--- src/rtl/dcache_pkg.sv ---
// Shared types and address-field helpers for the direct-mapped write-back data cache.
package dcache_pkg;

  localparam int NUM_LINES_DEF   = 8;
  localparam int BLOCK_BYTES_DEF = 4;
  localparam int ADDR_W_DEF      = 8;

  localparam int OFFSET_W = $clog2(BLOCK_BYTES_DEF);
  localparam int INDEX_W  = $clog2(NUM_LINES_DEF);
  localparam int TAG_W    = ADDR_W_DEF - INDEX_W - OFFSET_W;

  typedef enum logic [1:0] {
    IDLE      = 2'd0,
    WRITEBACK = 2'd1,
    FETCH     = 2'd2
  } state_t;

  // Single write port of the line array: CPU byte store, refill byte, or last refill byte.
  typedef enum logic [1:0] {
    WR_NONE      = 2'd0,
    WR_BYTE      = 2'd1,
    WR_FILL      = 2'd2,
    WR_FILL_LAST = 2'd3
  } wr_op_t;

  function automatic int unsigned addr_field(input int unsigned addr, input int lsb,
                                             input int width);
    int unsigned mask;
    mask = (width >= 32) ? 32'hFFFF_FFFF : ((32'd1 << width) - 32'd1);
    return (addr >> lsb) & mask;
  endfunction

  function automatic int unsigned addr_offset(input int unsigned addr, input int off_w);
    return addr_field(addr, 0, off_w);
  endfunction

  function automatic int unsigned addr_index(input int unsigned addr, input int off_w,
                                             input int idx_w);
    return addr_field(addr, off_w, idx_w);
  endfunction

  function automatic int unsigned addr_tag(input int unsigned addr, input int off_w,
                                           input int idx_w, input int tag_w);
    return addr_field(addr, off_w + idx_w, tag_w);
  endfunction

endpackage

--- src/rtl/dcache_array.sv ---
// Tag/valid/dirty/data storage: asynchronous read of one line, one synchronous write port.
module dcache_array
  import dcache_pkg::*;
#(
  parameter int DATA_W      = 8,
  parameter int NUM_LINES   = 8,
  parameter int BLOCK_BYTES = 4,
  parameter int INDEX_BITS  = 3,
  parameter int OFFSET_BITS = 2,
  parameter int TAG_BITS    = 3
) (
  input  logic                                 clk,
  input  logic                                 reset,
  input  logic [INDEX_BITS-1:0]                index,
  input  logic [OFFSET_BITS-1:0]               offset,
  input  wr_op_t                               wr_op,
  input  logic [TAG_BITS-1:0]                  wr_tag,
  input  logic [DATA_W-1:0]                    wr_data,
  output logic [TAG_BITS-1:0]                  rd_tag,
  output logic                                 rd_valid,
  output logic                                 rd_dirty,
  output logic [BLOCK_BYTES-1:0][DATA_W-1:0]   rd_line
);

  logic [TAG_BITS-1:0] tag_q   [NUM_LINES];
  logic [DATA_W-1:0]   data_q  [NUM_LINES][BLOCK_BYTES];
  logic [NUM_LINES-1:0] valid_q;
  logic [NUM_LINES-1:0] dirty_q;

  assign rd_tag   = tag_q[index];
  assign rd_valid = valid_q[index];
  assign rd_dirty = dirty_q[index];

  always_comb begin
    for (int b = 0; b < BLOCK_BYTES; b++) begin
      rd_line[b] = data_q[index][b];
    end
  end

  // Only the line status is cleared by reset; tags and data keep stale contents.
  always_ff @(posedge clk or negedge reset) begin
    if (!reset) begin
      valid_q <= '0;
      dirty_q <= '0;
    end else begin
      case (wr_op)
        WR_BYTE: dirty_q[index] <= 1'b1;
        WR_FILL_LAST: begin
          valid_q[index] <= 1'b1;
          dirty_q[index] <= 1'b0;
        end
        default: ;
      endcase
    end
  end

  always_ff @(posedge clk) begin
    if (wr_op != WR_NONE) begin
      data_q[index][offset] <= wr_data;
    end
    if (wr_op == WR_FILL_LAST) begin
      tag_q[index] <= wr_tag;
    end
  end

endmodule

--- src/rtl/dcache.sv ---
// Direct-mapped write-back write-allocate data cache: hit compare, miss FSM and
// byte-serial write-back/refill towards data_mem.
module dcache
  import dcache_pkg::*;
#(
  parameter int ADDR_W      = TAG_W + INDEX_W + OFFSET_W,
  parameter int DATA_W      = 8,
  parameter int NUM_LINES   = 1 << INDEX_W,
  parameter int BLOCK_BYTES = 1 << OFFSET_W
) (
  input  logic              clk,
  input  logic              reset,
  input  logic              cpu_read,
  input  logic              cpu_write,
  input  logic [ADDR_W-1:0] cpu_address,
  input  logic [DATA_W-1:0] cpu_write_data,
  output logic [DATA_W-1:0] cpu_read_data,
  output logic              cpu_busy_wait,
  output logic              mem_read,
  output logic              mem_write,
  output logic [ADDR_W-1:0] mem_address,
  output logic [DATA_W-1:0] mem_write_data,
  input  logic [DATA_W-1:0] mem_read_data,
  input  logic              mem_busy_wait
);

  localparam int OFF_W = $clog2(BLOCK_BYTES);
  localparam int IDX_W = $clog2(NUM_LINES);
  localparam int TG_W  = ADDR_W - IDX_W - OFF_W;

  state_t                            state;
  logic [OFF_W-1:0]                  cnt;
  logic [OFF_W-1:0]                  cnt_nxt;
  logic                              cnt_last;

  logic [TG_W-1:0]                   req_tag;
  logic [IDX_W-1:0]                  req_index;
  logic [OFF_W-1:0]                  req_offset;
  logic                              req_valid;
  logic                              req_rd;
  logic                              req_wr;

  logic [TG_W-1:0]                   line_tag;
  logic                              line_valid;
  logic                              line_dirty;
  logic [BLOCK_BYTES-1:0][DATA_W-1:0] line_data;

  logic                              hit;
  logic                              miss;
  logic                              accept;

  wr_op_t                            wr_op;
  logic [OFF_W-1:0]                  wr_offset;
  logic [DATA_W-1:0]                 wr_data;

  assign req_offset = OFF_W'(addr_offset(32'(cpu_address), OFF_W));
  assign req_index  = IDX_W'(addr_index(32'(cpu_address), OFF_W, IDX_W));
  assign req_tag    = TG_W'(addr_tag(32'(cpu_address), OFF_W, IDX_W, TG_W));

  // Both strobes high is treated like neither: no request at all.
  assign req_valid = cpu_read ^ cpu_write;
  assign req_rd    = cpu_read & ~cpu_write;
  assign req_wr    = cpu_write & ~cpu_read;

  assign hit      = line_valid && (line_tag == req_tag);
  assign miss     = req_valid && !hit;
  assign accept   = (mem_read || mem_write) && !mem_busy_wait;
  assign cnt_nxt  = cnt + OFF_W'(1);
  assign cnt_last = (cnt == OFF_W'(BLOCK_BYTES - 1));

  assign cpu_busy_wait = reset && ((state != IDLE) || miss);
  assign cpu_read_data = (reset && state == IDLE && req_rd && hit) ? line_data[req_offset]
                                                                   : '0;

  always_comb begin
    wr_op     = WR_NONE;
    wr_offset = req_offset;
    wr_data   = cpu_write_data;
    if (state == IDLE && req_wr && hit) begin
      wr_op = WR_BYTE;
    end else if (state == FETCH && accept) begin
      wr_op     = cnt_last ? WR_FILL_LAST : WR_FILL;
      wr_offset = cnt;
      wr_data   = mem_read_data;
    end
  end

  dcache_array #(
    .DATA_W      (DATA_W),
    .NUM_LINES   (NUM_LINES),
    .BLOCK_BYTES (BLOCK_BYTES),
    .INDEX_BITS  (IDX_W),
    .OFFSET_BITS (OFF_W),
    .TAG_BITS    (TG_W)
  ) u_array (
    .clk      (clk),
    .reset    (reset),
    .index    (req_index),
    .offset   (wr_offset),
    .wr_op    (wr_op),
    .wr_tag   (req_tag),
    .wr_data  (wr_data),
    .rd_tag   (line_tag),
    .rd_valid (line_valid),
    .rd_dirty (line_dirty),
    .rd_line  (line_data)
  );

  // Memory-side outputs are registered and only advance when memory accepts a byte.
  always_ff @(posedge clk or negedge reset) begin
    if (!reset) begin
      state          <= IDLE;
      cnt            <= '0;
      mem_read       <= 1'b0;
      mem_write      <= 1'b0;
      mem_address    <= '0;
      mem_write_data <= '0;
    end else begin
      case (state)
        IDLE: begin
          if (miss) begin
            cnt <= '0;
            if (line_valid && line_dirty) begin
              state          <= WRITEBACK;
              mem_write      <= 1'b1;
              mem_address    <= {line_tag, req_index, {OFF_W{1'b0}}};
              mem_write_data <= line_data[0];
            end else begin
              state       <= FETCH;
              mem_read    <= 1'b1;
              mem_address <= {req_tag, req_index, {OFF_W{1'b0}}};
            end
          end
        end
        WRITEBACK: begin
          if (accept) begin
            cnt <= cnt_nxt;
            if (cnt_last) begin
              state          <= FETCH;
              mem_write      <= 1'b0;
              mem_write_data <= '0;
              mem_read       <= 1'b1;
              mem_address    <= {req_tag, req_index, {OFF_W{1'b0}}};
            end else begin
              mem_address    <= {line_tag, req_index, cnt_nxt};
              mem_write_data <= line_data[cnt_nxt];
            end
          end
        end
        FETCH: begin
          if (accept) begin
            cnt <= cnt_nxt;
            if (cnt_last) begin
              state       <= IDLE;
              mem_read    <= 1'b0;
              mem_address <= '0;
            end else begin
              mem_address <= {req_tag, req_index, cnt_nxt};
            end
          end
        end
        default: begin
          state     <= IDLE;
          mem_read  <= 1'b0;
          mem_write <= 1'b0;
        end
      endcase
    end
  end

endmodule

--- config.mk ---
export PLATFORM = ihp-sg13g2
export DESIGN_NAME = dcache
export DESIGN_NICKNAME = d
export VERILOG_FILES = /design/src/rtl/dcache_pkg.sv /design/src/rtl/dcache_array.sv /design/src/rtl/dcache.sv
export SDC_FILE = /design/constraint.sdc
export NUM_CORES = 1
export LEC_CHECK = 0
export BUFFER_PORTS_ARGS = -buffer_cell sg13g2_buf_2
export CORE_ASPECT_RATIO = 1.5
export CORE_UTILIZATION = 42
export CTS_BUF_LIST = sg13g2_buf_8
export DETAILED_ROUTE_END_ITERATION = 12
export PLACE_DENSITY = 0.65
export RECOVER_POWER = 50
export SLEW_MARGIN = 20
export SYNTH_ARGS = -nofsm -noshare
export SYNTH_HDL_FRONTEND = slang
export SYNTH_SLANG_ARGS = --single-unit
--- constraint.sdc ---
create_clock -name clk -period 2.67 [get_ports clk]
set_input_delay 0.534 -clock clk [delete_from_list [all_inputs] [get_ports clk]]
set_output_delay 0.534 -clock clk [all_outputs]
set_load 0.005 [all_outputs]
==> results of run 1 <==
[layout by cell type (no fill, tap or decap), types with 3 or more instances in the layout]
master and instances:
inv_1 11, dfrbpq_1 318, or2_1 12, buf_4 28, nand3_1 7, nand2b_1 18
nand4_1 3, nand2_1 32, nand3b_1 5, a21oi_2 9, a221oi_1 44, nor2_1 46
o21ai_1 21, a21oi_1 50, mux2_1 367, a22oi_1 51, nor3_1 7, buf_8 84
or3_1 3, buf_1 146, nor2_2 6, nor2b_1 25, xor2_1 3, buf_2 79
a21o_1 12, mux4_1 21, nor4_1 4, tiehi 280, and2_1 35
[metal layers]
metal / share of wire / vias to the layer above
Metal1: - / 5480
Metal2: 0.54 / 5310
Metal3: 0.42 / 307
Metal4: 0.045 / 7
Metal5: 0.00087 / -
[what timing repair did]
item / 4_1_cts / 5_1_grt
endpoints found under the setup margin: 3 / 9
setup buffers: 2 / 2
gates resized for setup: 5 / 18
pin swaps: 1 / 7
cloned: 0 / 0
[final cells by class]
class,count,area (sq um)
inverters,11,59.9
tie cells,280,2030
flip-flops and latches,318,15600
clock inverters,1,7.26
clock buffers,49,1160
repair buffers,288,3010
multi-input cells,785,11400
fillers,3767,34200
[state kept, by name, summed over array words and instances, names as in the netlist]
signal,cells
u_array.data_q,256
u_array.tag_q,24
mem_address,8
mem_write_data,8
u_array.dirty_q,8
u_array.valid_q,8
cnt,2
state,2
mem_read,1
mem_write,1
[report_power, final]
group	switching, mW	internal, mW
clock	1.21	1.36
sequential	0.262	7.48
combinational	0.714	0.774
total	2.18	9.61
[worst min-delay path by stage]
stage                             from                  to  slack [ns]  cells after the start
detailed placement  u_array.dirty_q[1]  u_array.dirty_q[1]        0.27                      2
floorplan           u_array.dirty_q[0]  u_array.dirty_q[0]        0.26                      2
CTS                 u_array.dirty_q[1]  u_array.dirty_q[1]        0.28                      2
global route        u_array.valid_q[7]  u_array.valid_q[7]        0.29                      1
global placement    u_array.dirty_q[1]  u_array.dirty_q[1]        0.27                      2
finish              u_array.valid_q[3]  u_array.valid_q[3]        0.28                      1
[cell families (layout without fill, tap and decap cells)]
family	Yosys count	after routing	synth area share
mux	388	388	0.261
flops	318	318	0.545
simple gates	207	207	0.0626
compound gates	187	187	0.0741
buf+inv	155	349	0.0563
xor+xnor	3	3	0.00152
other cells	1	280	0.000254
[worst max-delay path: stages]
cell      delay, ns
buf_4          0.10
buf_8          0.08
buf_2          0.15
buf_1          0.16
mux2_1         0.20
a221oi_1       0.13
a21oi_1        0.08
nor2_1         0.19
buf_8          0.13
mux4_1         0.18
nor2_2         0.05
buf_2          0.08
==> impl_metrics.json, run 1 <==
{
  "setup_ws_ns": 0.0748,
  "diodes": 0,
  "grt_overflow": 0,
  "r2r_slack_ns": 0.53,
  "drv_fanout": 0,
  "grt_pass1_wl_um": 91000,
  "coreArea_sq_um": 67500,
  "ys_ff_latch": 318,
  "rows": 84,
  "endpoint_kind": "primary output",
  "ys_top_cells_by_count": "mux2_1, dfrbpq_1, buf_1",
  "drc": 0,
  "p_total_mw": 11.8,
  "fin_crit_ns": 2.60,
  "finalSetupTns_ns": 0,
  "layout.cells.non_filler": 1732,
  "yosysWarnings": 1,
  "clk_path_buf_depth": 3,
  "grt_pass1_vias": 11500,
  "final_util": 0.493,
  "startpoint_type": "input pin",
  "drv_cap": 0,
  "yosys.cell_types.count": 33,
  "first_pass_iters": 5,
  "grtUsageTotal": 0.0930,
  "antenna_left": 0,
  "rr_endpoint": "u_array.data_q[1][5]",
  "vias": 11100,
  "vias_per_cell": 6.41,
  "skew_ns": 0.0156,
  "synth-seq-area-share": 0.545,
  "place_ws_ns": -0.0264,
  "path_max_fanout": 8,
  "finalWirelength_um": 63000,
  "holdBufCountCts": 0,
  "metal3_usage": 0.140,
  "reg2reg_from": "mem_read",
  "cts_tree": "done",
  "worst_pin_slew_ns": 0.677,
  "vdd.ir_drop.worst_mv": 5.89,
  "clock-sinks": 318,
  "grt_max_degree": 9,
  "numCtsBuffers": 49,
  "critical_path_class": "in2out",
  "dp_cells": 1678,
  "rsz0062_at_grt": "true",
  "insertion_delay_ns": 0.32,
  "min_period_over_period": 0.972,
  "hold_ws_ns": 0.282,
  "drv_slew": 0,
  "critPathRequiredTime_ns": 2.14,
  "ys.flop_type": "dfrbpq_1",
  "netlist_instances": 1259,
  "n_tap_cell": 0,
  "wl_metal3_um": 26300,
  "start_util": 0.424,
  "dpl.hpwl_um": 47500,
  "grt.busiest_layer": "Metal2",
  "critPathLaunch": "cpu_address[2]",
  "dpl-instance-area_sq_um": 32000,
  "synthesis.area_sq_um": 28600,
  "syn_avg_cell_area_sq_um": 22.7,
  "arrival_ns": 2.06,
  "route.layer.metal2.wl_um": 33800,
  "die_h_um": 355,
  "fin_area_sq_um": 33300,
  "cts_root_buffer": "buf_8",
  "wire_per_inst_um": 36.4,
  "grtUsagemetal2": 0.238,
  "powerDensity_nw_per_um2": 355,
  "antenna_found_initial": 0,
  "hold_violations": 0,
  "area_delta_synth_final_pct": 16.3,
  "die_w_um": 248,
  "metal4_length_um": 2820,
  "reg2reg_depth": 7,
  "worstSetupEndpoint": "cpu_read_data[7]",
  "fmax_ghz": 0.385,
  "portBuffers": 55,
  "worstHoldPathType": "reg2reg",
  "yosysTopAreaCell": "dfrbpq_1",
  "synthMostInstantiatedCell": "mux2_1",
  "synth_area_leaders": "dfrbpq_1, mux2_1, mux4_1, a221oi_1, buf_1",
  "outcome": "complete, no violations",
  "p_leak_nw": 2330,
  "synth.top_cell.area_share": 0.545,
  "htree_levels": 3,
  "drtIter0Drc": 659,
  "clkTransAtPathRegs_ns": 0.03,
  "dieArea_sq_um": 88000,
  "ios": 56,
  "setup_violations": 0,
  "final_layout_size_suffix_gt1_frac": 0.120,
  "grtUsagemetal4": 0.00478,
  "place.gp.congestion": 0.501,
  "nets": 1762,
  "relSlewSlack": 0.730
}
No activity file was read; power rests on OpenSTA's default activity.
==> run 2: changes to the inputs <==
--- a/config.mk
+++ b/config.mk
@@ -5,12 +5,13 @@
 export SDC_FILE = /design/constraint.sdc
 export NUM_CORES = 1
 export LEC_CHECK = 0
+export ABC_AREA = 1
 export BUFFER_PORTS_ARGS = -buffer_cell sg13g2_buf_2
 export CORE_ASPECT_RATIO = 1.5
 export CORE_UTILIZATION = 42
 export CTS_BUF_LIST = sg13g2_buf_8
 export DETAILED_ROUTE_END_ITERATION = 12
-export PLACE_DENSITY = 0.65
+export PLACE_DENSITY = 0.64
 export RECOVER_POWER = 50
 export SLEW_MARGIN = 20
 export SYNTH_ARGS = -nofsm -noshare
==> run 2 against run 1 <==
Maximum frequency grew 0.87%. Total power grew 17%. Die area grew 8.7%. Synthesized cell count grew 53%. Clock-buffer cell count is the same. First-iteration DRC count grew 110%. Setup slack gained 0.022 ns. Sequential power grew 12%. Largest power group unchanged. Highest routed layer unchanged.
==> impl_metrics.json, run 2 <==
{
  "place.gp.congestion": 0.512,
  "largestRegisters": "u_array.data_q: 256 flops, u_array.tag_q: 24 flops",
  "nets": 2556,
  "largest_reg_flops": 256,
  "synthesis.area_sq_um": 31400,
  "route.layer.metal2.wl_um": 39200,
  "first_pass_iters": 5,
  "swShare": 0.235,
  "dpl-instance-area_sq_um": 35300,
  "path_max_fanout": 8,
  "n_tap_cell": 0,
  "grt_pass1_vias": 15500,
  "final_cell_mix": "nand2_1, nand4_1, buf_1, dfrbpq_1, nand2_2",
  "vias_per_cell": 6.37,
  "area_delta_synth_final_pct": 15.8,
  "die_w_um": 258,
  "dpl.hpwl_um": 57200,
  "final_layout_size_suffix_gt1_frac": 0.208,
  "final_util": 0.491,
  "cpPeakStageDelay_ns": 0.16,
  "vdd.ir_drop.worst_mv": 8.97,
  "fin_area_sq_um": 36400,
  "critical_path_class": "in2out",
  "path_delay_family": "buffers and inverters",
  "grt_overflow": 0,
  "numCtsBuffers": 49,
  "synth-seq-area-share": 0.496,
  "skew_ns": 0.0140,
  "drv_cap": 0,
  "outcome": "complete, no violations",
  "syn_avg_cell_area_sq_um": 16.3,
  "critPathRequiredTime_ns": 2.14,
  "drtIter0Drc": 1362,
  "portBuffers": 55,
  "rsz0062_at_grt": "true",
  "start_util": 0.424,
  "top_register": "u_array.data_q",
  "vias": 16100,
  "drv_slew": 0,
  "crit_path_cell_trace": "buf_2 > inv_4 > nor3_2 > buf_1 > buf_1 > nand2_1 > nand2_1 > nor2_2 > nand2_2 > nand2_2 > nand2_2 > nand2_2 > nor2_2 > nand4_1 > buf_2 > a21oi_1 > buf_2",
  "metal4_length_um": 4830,
  "wl_metal3_um": 29100,
  "ys_top_cells_by_count": "nand2_1, nand4_1, dfrbpq_1",
  "ys.flop_type": "dfrbpq_1",
  "antenna_left": 0,
  "p_total_mw": 13.8,
  "p_leak_nw": 2510,
  "ios": 56,
  "grt_max_degree": 9,
  "layout_commonest_cell": "nand2_1",
  "finalWirelength_um": 73200,
  "min_period_over_period": 0.964,
  "clock-sinks": 318,
  "critPathSlowestCell": "buf_2",
  "insertion_delay_ns": 0.31,
  "p_switching_mw": 3.25,
  "clkTransAtPathRegs_ns": 0.03,
  "startpoint_type": "input pin",
  "yosysTopAreaCell": "dfrbpq_1",
  "grt_pass1_wl_um": 111000,
  "powerDensity_nw_per_um2": 380,
  "fin_crit_ns": 2.57,
  "fmax_ghz": 0.389,
  "worstHoldPathType": "reg2reg",
  "holdBufCountCts": 0,
  "htree_levels": 3,
  "yosys.cell_types.count": 30,
  "grtUsageTotal": 0.0994,
  "synthMostInstantiatedCell": "nand2_1",
  "relSlewSlack": 0.844,
  "combPwrFrac": 0.186,
  "wire_per_inst_um": 29.0,
  "cts_tree": "done",
  "ys_ff_latch": 318,
  "synth_area_leaders": "dfrbpq_1, nand4_1, nand2_2, nand2_1, a22oi_1",
  "hold_violations": 0,
  "drc": 0,
  "arrival_ns": 2.04,
  "antenna_found_initial": 0,
  "netlist_instances": 1931,
  "drv_fanout": 0,
  "yosysWarnings": 1,
  "clkPwrFrac": 0.185,
  "rows": 88,
  "cts_root_buffer": "buf_8",
  "dieArea_sq_um": 95600,
  "internal-power_mw": 10.6,
  "cp_num_buf_inv": 6,
  "coreArea_sq_um": 74100,
  "p_seq_frac": 0.629,
  "setup_violations": 0,
  "synth.top_cell.area_share": 0.496,
  "diodes": 0,
  "crit_top_cell": "nand2_2",
  "clk_path_buf_depth": 3,
  "worst_pin_slew_ns": 0.392,
  "die_h_um": 370,
  "endpoint_kind": "primary output"
}
[run 2: cells by family (layout without fill, tap and decap cells)]
logic type / Yosys count / in the layout / synth area share
multiplexers: 8 / 8 / 0.00462
AO/OA/AOI/OAI: 198 / 198 / 0.0652
AND/OR/NAND/NOR: 1151 / 1151 / 0.348
flip-flops: 318 / 318 / 0.496
buffers and inverters: 255 / 571 / 0.0864
other: 1 / 280 / 0.000231
[run 2: area by class of cell]
type | instances | area, sq um
sequential | 318 | 15600
tie | 280 | 2030
clock buffer | 49 | 1160
inverter | 42 | 287
fill | 4448 | 37700
multi-input combinational | 1357 | 13100
timing repair buffer | 479 | 4260
clock inverter | 1 | 7.26
[run 2: power by group through the flow]
stage / Combinational (mW) / Sequential (mW) / Clock (mW)
4_1_cts: 2.58 / 8.69 / 2.59
3_3_place_gp: 2.50 / 8.73 / 0
6_report: 2.57 / 8.69 / 2.56
3_5_place_dp: 2.56 / 8.76 / 0
5_1_grt: 2.85 / 8.77 / 2.76
2_1_floorplan: 1.81 / 8.60 / 0
[run 2: what timing repair did]
action / in CTS / in global routing
resized for setup: 1 / 7
endpoints found under the setup margin: 4 / 8
setup buffers: 0 / 9
pin swaps: 0 / 5
[run 2: stage by stage]
step           setup slack, ns  instances  TNS [ns]  hold slack, ns
3_5_place_dp           -0.0529       2467    -0.115           0.277
4_1_cts                 0.0324       2517         0           0.289
2_1_floorplan            0.654       2210         0           0.262
6_report                0.0971       2526         0           0.283
3_3_place_gp            0.0196       2466         0           0.270
5_1_grt                -0.0198       2526    -0.140           0.302
[run 2: worst paths after layout]
kind	from	endpoint	slack (ns)	cells after the start
setup reg to reg	mem_read	u_array.data_q[0][12]	0.53	13
hold reg to reg	mem_write_data[4]	mem_write_data[4]	0.28	2
max in group asynchronous	reset	u_array.dirty_q[0]	1.38	4
setup / recovery	cpu_address[3]	cpu_read_data[0]	0.1	17
min in group asynchronous	reset	cnt[0]	0.71	2
hold / removal	mem_write_data[4]	mem_write_data[4]	0.28	2
[run 2: tightest hold or removal path, delay by kind of cell (launching register included)]
kind | cells | cell delay (ns)
flip-flops | 1 | 0.17
AND/OR/NAND/NOR | 2 | 0.08
[run 2: metal layers]
metal,part of all wire,GRT usage
Metal2,0.53,0.265
Metal4,0.066,0.00247
Metal3,0.40,0.141
Metal5,0.0019,0
==> run 3: changes to the inputs <==
--- a/config.mk
+++ b/config.mk
@@ -6,12 +6,14 @@
 export NUM_CORES = 1
 export LEC_CHECK = 0
 export ABC_AREA = 1
-export BUFFER_PORTS_ARGS = -buffer_cell sg13g2_buf_2
+export BUFFER_PORTS_ARGS = -buffer_cell sg13g2_buf_1
+export CELL_PAD_IN_SITES_DETAIL_PLACEMENT = 1
+export CELL_PAD_IN_SITES_GLOBAL_PLACEMENT = 2
 export CORE_ASPECT_RATIO = 1.5
 export CORE_UTILIZATION = 42
 export CTS_BUF_LIST = sg13g2_buf_8
 export DETAILED_ROUTE_END_ITERATION = 12
-export PLACE_DENSITY = 0.64
+export PLACE_DENSITY = 0.87
 export RECOVER_POWER = 50
 export SLEW_MARGIN = 20
 export SYNTH_ARGS = -nofsm -noshare
==> constraint.sdc (replaced) <==
create_clock -name clk -period 3 [get_ports clk]
set_input_delay 0.6 -clock clk [delete_from_list [all_inputs] [get_ports clk]]
set_output_delay 0.6 -clock clk [all_outputs]
set_load 0.005 [all_outputs]
==> run 3 against run 2 <==
Clock power is 10% lower. Worst hold slack gained 0.00095 ns. Sequential power decreased by 11%. Utilization shrank 0.76 points. Critical path type unchanged. Highest routed layer unchanged.
==> impl_metrics.json, run 3 (synthesis results as in run 2) <==
{
  "arrival_ns": 2.26,
  "r2r_slack_ns": 0.63,
  "endpoint_kind": "primary output",
  "grt_pass1_wl_um": 120000,
  "vias_per_cell": 6.43,
  "grt_pass1_vias": 16100,
  "diodes": 0,
  "area_delta_synth_final_pct": 14.0,
  "finalWirelength_um": 79500,
  "hold_violations": 0,
  "path_max_fanout": 8,
  "coreArea_sq_um": 74100,
  "outcome": "complete, no violations",
  "crit_path_cell_trace": "buf_2 > inv_4 > nor3_2 > buf_2 > buf_8 > buf_8 > buf_1 > a22oi_1 > nand4_1 > nand2b_1 > nand3_1 > a21oi_1 > buf_1",
  "critPathLaunch": "cpu_address[4]",
  "htree_levels": 3,
  "vias": 15900,
  "grt_max_degree": 9,
  "final_layout_size_suffix_gt1_frac": 0.179,
  "layout_commonest_cell": "nand2_1",
  "worst_pin_slew_ns": 0.488,
  "relSlewSlack": 0.805,
  "p_leak_nw": 2320,
  "critPathRequiredTime_ns": 2.40,
  "fmax_ghz": 0.350,
  "grt_overflow": 0,
  "die_h_um": 370,
  "wire_per_inst_um": 32.1,
  "grtUsageTotal": 0.108,
  "min_period_over_period": 0.952,
  "numCtsBuffers": 49,
  "portBuffers": 55,
  "first_pass_iters": 5,
  "place.gp.congestion": 0.493,
  "nFillCells": 5214,
  "antenna_found_initial": 2,
  "start_util": 0.424,
  "dieArea_sq_um": 95600,
  "regArea_sq_um": 15600,
  "reg2reg_depth": 12,
  "drc": 0,
  "nets": 2507,
  "largestRegisters": "u_array.data_q: 256 flops, u_array.tag_q: 24 flops",
  "multi_input_area_sq_um": 13000,
  "clkTransAtPathRegs_ns": 0.03,
  "drv_fanout": 0,
  "cts_tree": "done",
  "skew_ns": 0.0221,
  "vdd.ir_drop.worst_mv": 5.53,
  "clk_path_buf_depth": 3,
  "clock-sinks": 318,
  "largest_reg_flops": 256,
  "min_to": "mem_write_data[0]",
  "final_util": 0.484,
  "rows": 88,
  "cts_root_buffer": "buf_8",
  "n_tap_cell": 0,
  "worstHoldPathType": "reg2reg",
  "drv_cap": 0,
  "cpPeakStageDelay_ns": 0.20,
  "ios": 56,
  "powerDensity_nw_per_um2": 344,
  "setup_violations": 0,
  "dpl.hpwl_um": 62600,
  "holdBufCountCts": 0,
  "fin_crit_ns": 2.86,
  "p_total_mw": 12.3,
  "drtIter0Drc": 926,
  "critical_path_class": "in2out",
  "hp-start": "mem_write_data[0]",
  "drv_slew": 0,
  "antenna_left": 0,
  "top_register": "u_array.data_q",
  "final_cell_mix": "nand2_1, buf_1, nand4_1, dfrbpq_1, nand2_2",
  "reg2reg_from": "state[1]",
  "insertion_delay_ns": 0.32,
  "rsz0062_at_grt": "false",
  "rr_endpoint": "u_array.data_q[3][6]",
  "startpoint_type": "input pin",
  "hold_path_depth": 2,
  "die_w_um": 258,
  "critPathSlowestCell": "buf_2"
}
run 3: changes by cell type in the layout (fill, tap and decap cells not counted):
cell	before	now
inv_2	5	6
a21oi_2	2	3
buf_4	13	9
buf_8	79	78
a21oi_1	50	49
inv_4	7	6
nand2_1	350	361
buf_1	327	350
nand2_2	294	283
buf_2	109	42
run 3: critical path: cells and delay by family:
kind            cells  cell delay (ns)
simple gates        4             0.50
buf+inv             7             0.90
compound gates      2             0.26
run 3: layer usage:
metal   vias to the layer above  routed length [um]  global-route usage
Metal5                        -                  98                   0
Metal4                       13                4330             0.00714
Metal3                      471               31000               0.152
Metal2                     7647               44100               0.288
Metal1                     7791                   -                   -
run 3: area by class of cell:
type / count / share of cell area
clock inverter: 1 / 0.000203
multi-input combinational: 1357 / 0.364
inverter: 42 / 0.00790
sequential: 318 / 0.435
clock buffer: 49 / 0.0323
timing repair buffer: 430 / 0.104
tie: 280 / 0.0567
run 3: per-stage QoR:
stage                     instances  worst slack [ns]  instance area, sq um  TNS (ns)  hold slack (ns)
final                          2477             0.143                 35800         0            0.284
after global routing           2477            0.0153                 35800         0            0.303
after CTS                      2476           0.00135                 36000         0            0.289
after detailed placement       2426           -0.0218                 34800   -0.0218            0.279
after global placement         2424            0.0151                 34800         0            0.271
after floorplan                2210             0.852                 33500         0            0.262
run 3: worst max-delay path by stage:
stage,end,slack [ns]
2_1_floorplan,cpu_read_data[0],0.85
6_report,cpu_read_data[4],0.14
3_3_place_gp,cpu_read_data[3],0.02
5_1_grt,cpu_read_data[4],0.02
3_5_place_dp,cpu_read_data[3],-0.02
4_1_cts,cpu_read_data[3],0.001
run 3: repair_timing:
item	4_1_cts	5_1_grt
endpoints found under the hold margin	0	0
cloned	0	0
endpoints found under the setup margin	1	8
setup buffers	0	1
gates resized for setup	2	3
pin swaps	0	1
run 3: power breakdown:
| part | internal [mW] | switching [mW] |
|---|---|---|
| registers | 7.27 | 0.477 |
| clock network | 1.21 | 1.09 |
| logic | 0.881 | 1.40 |
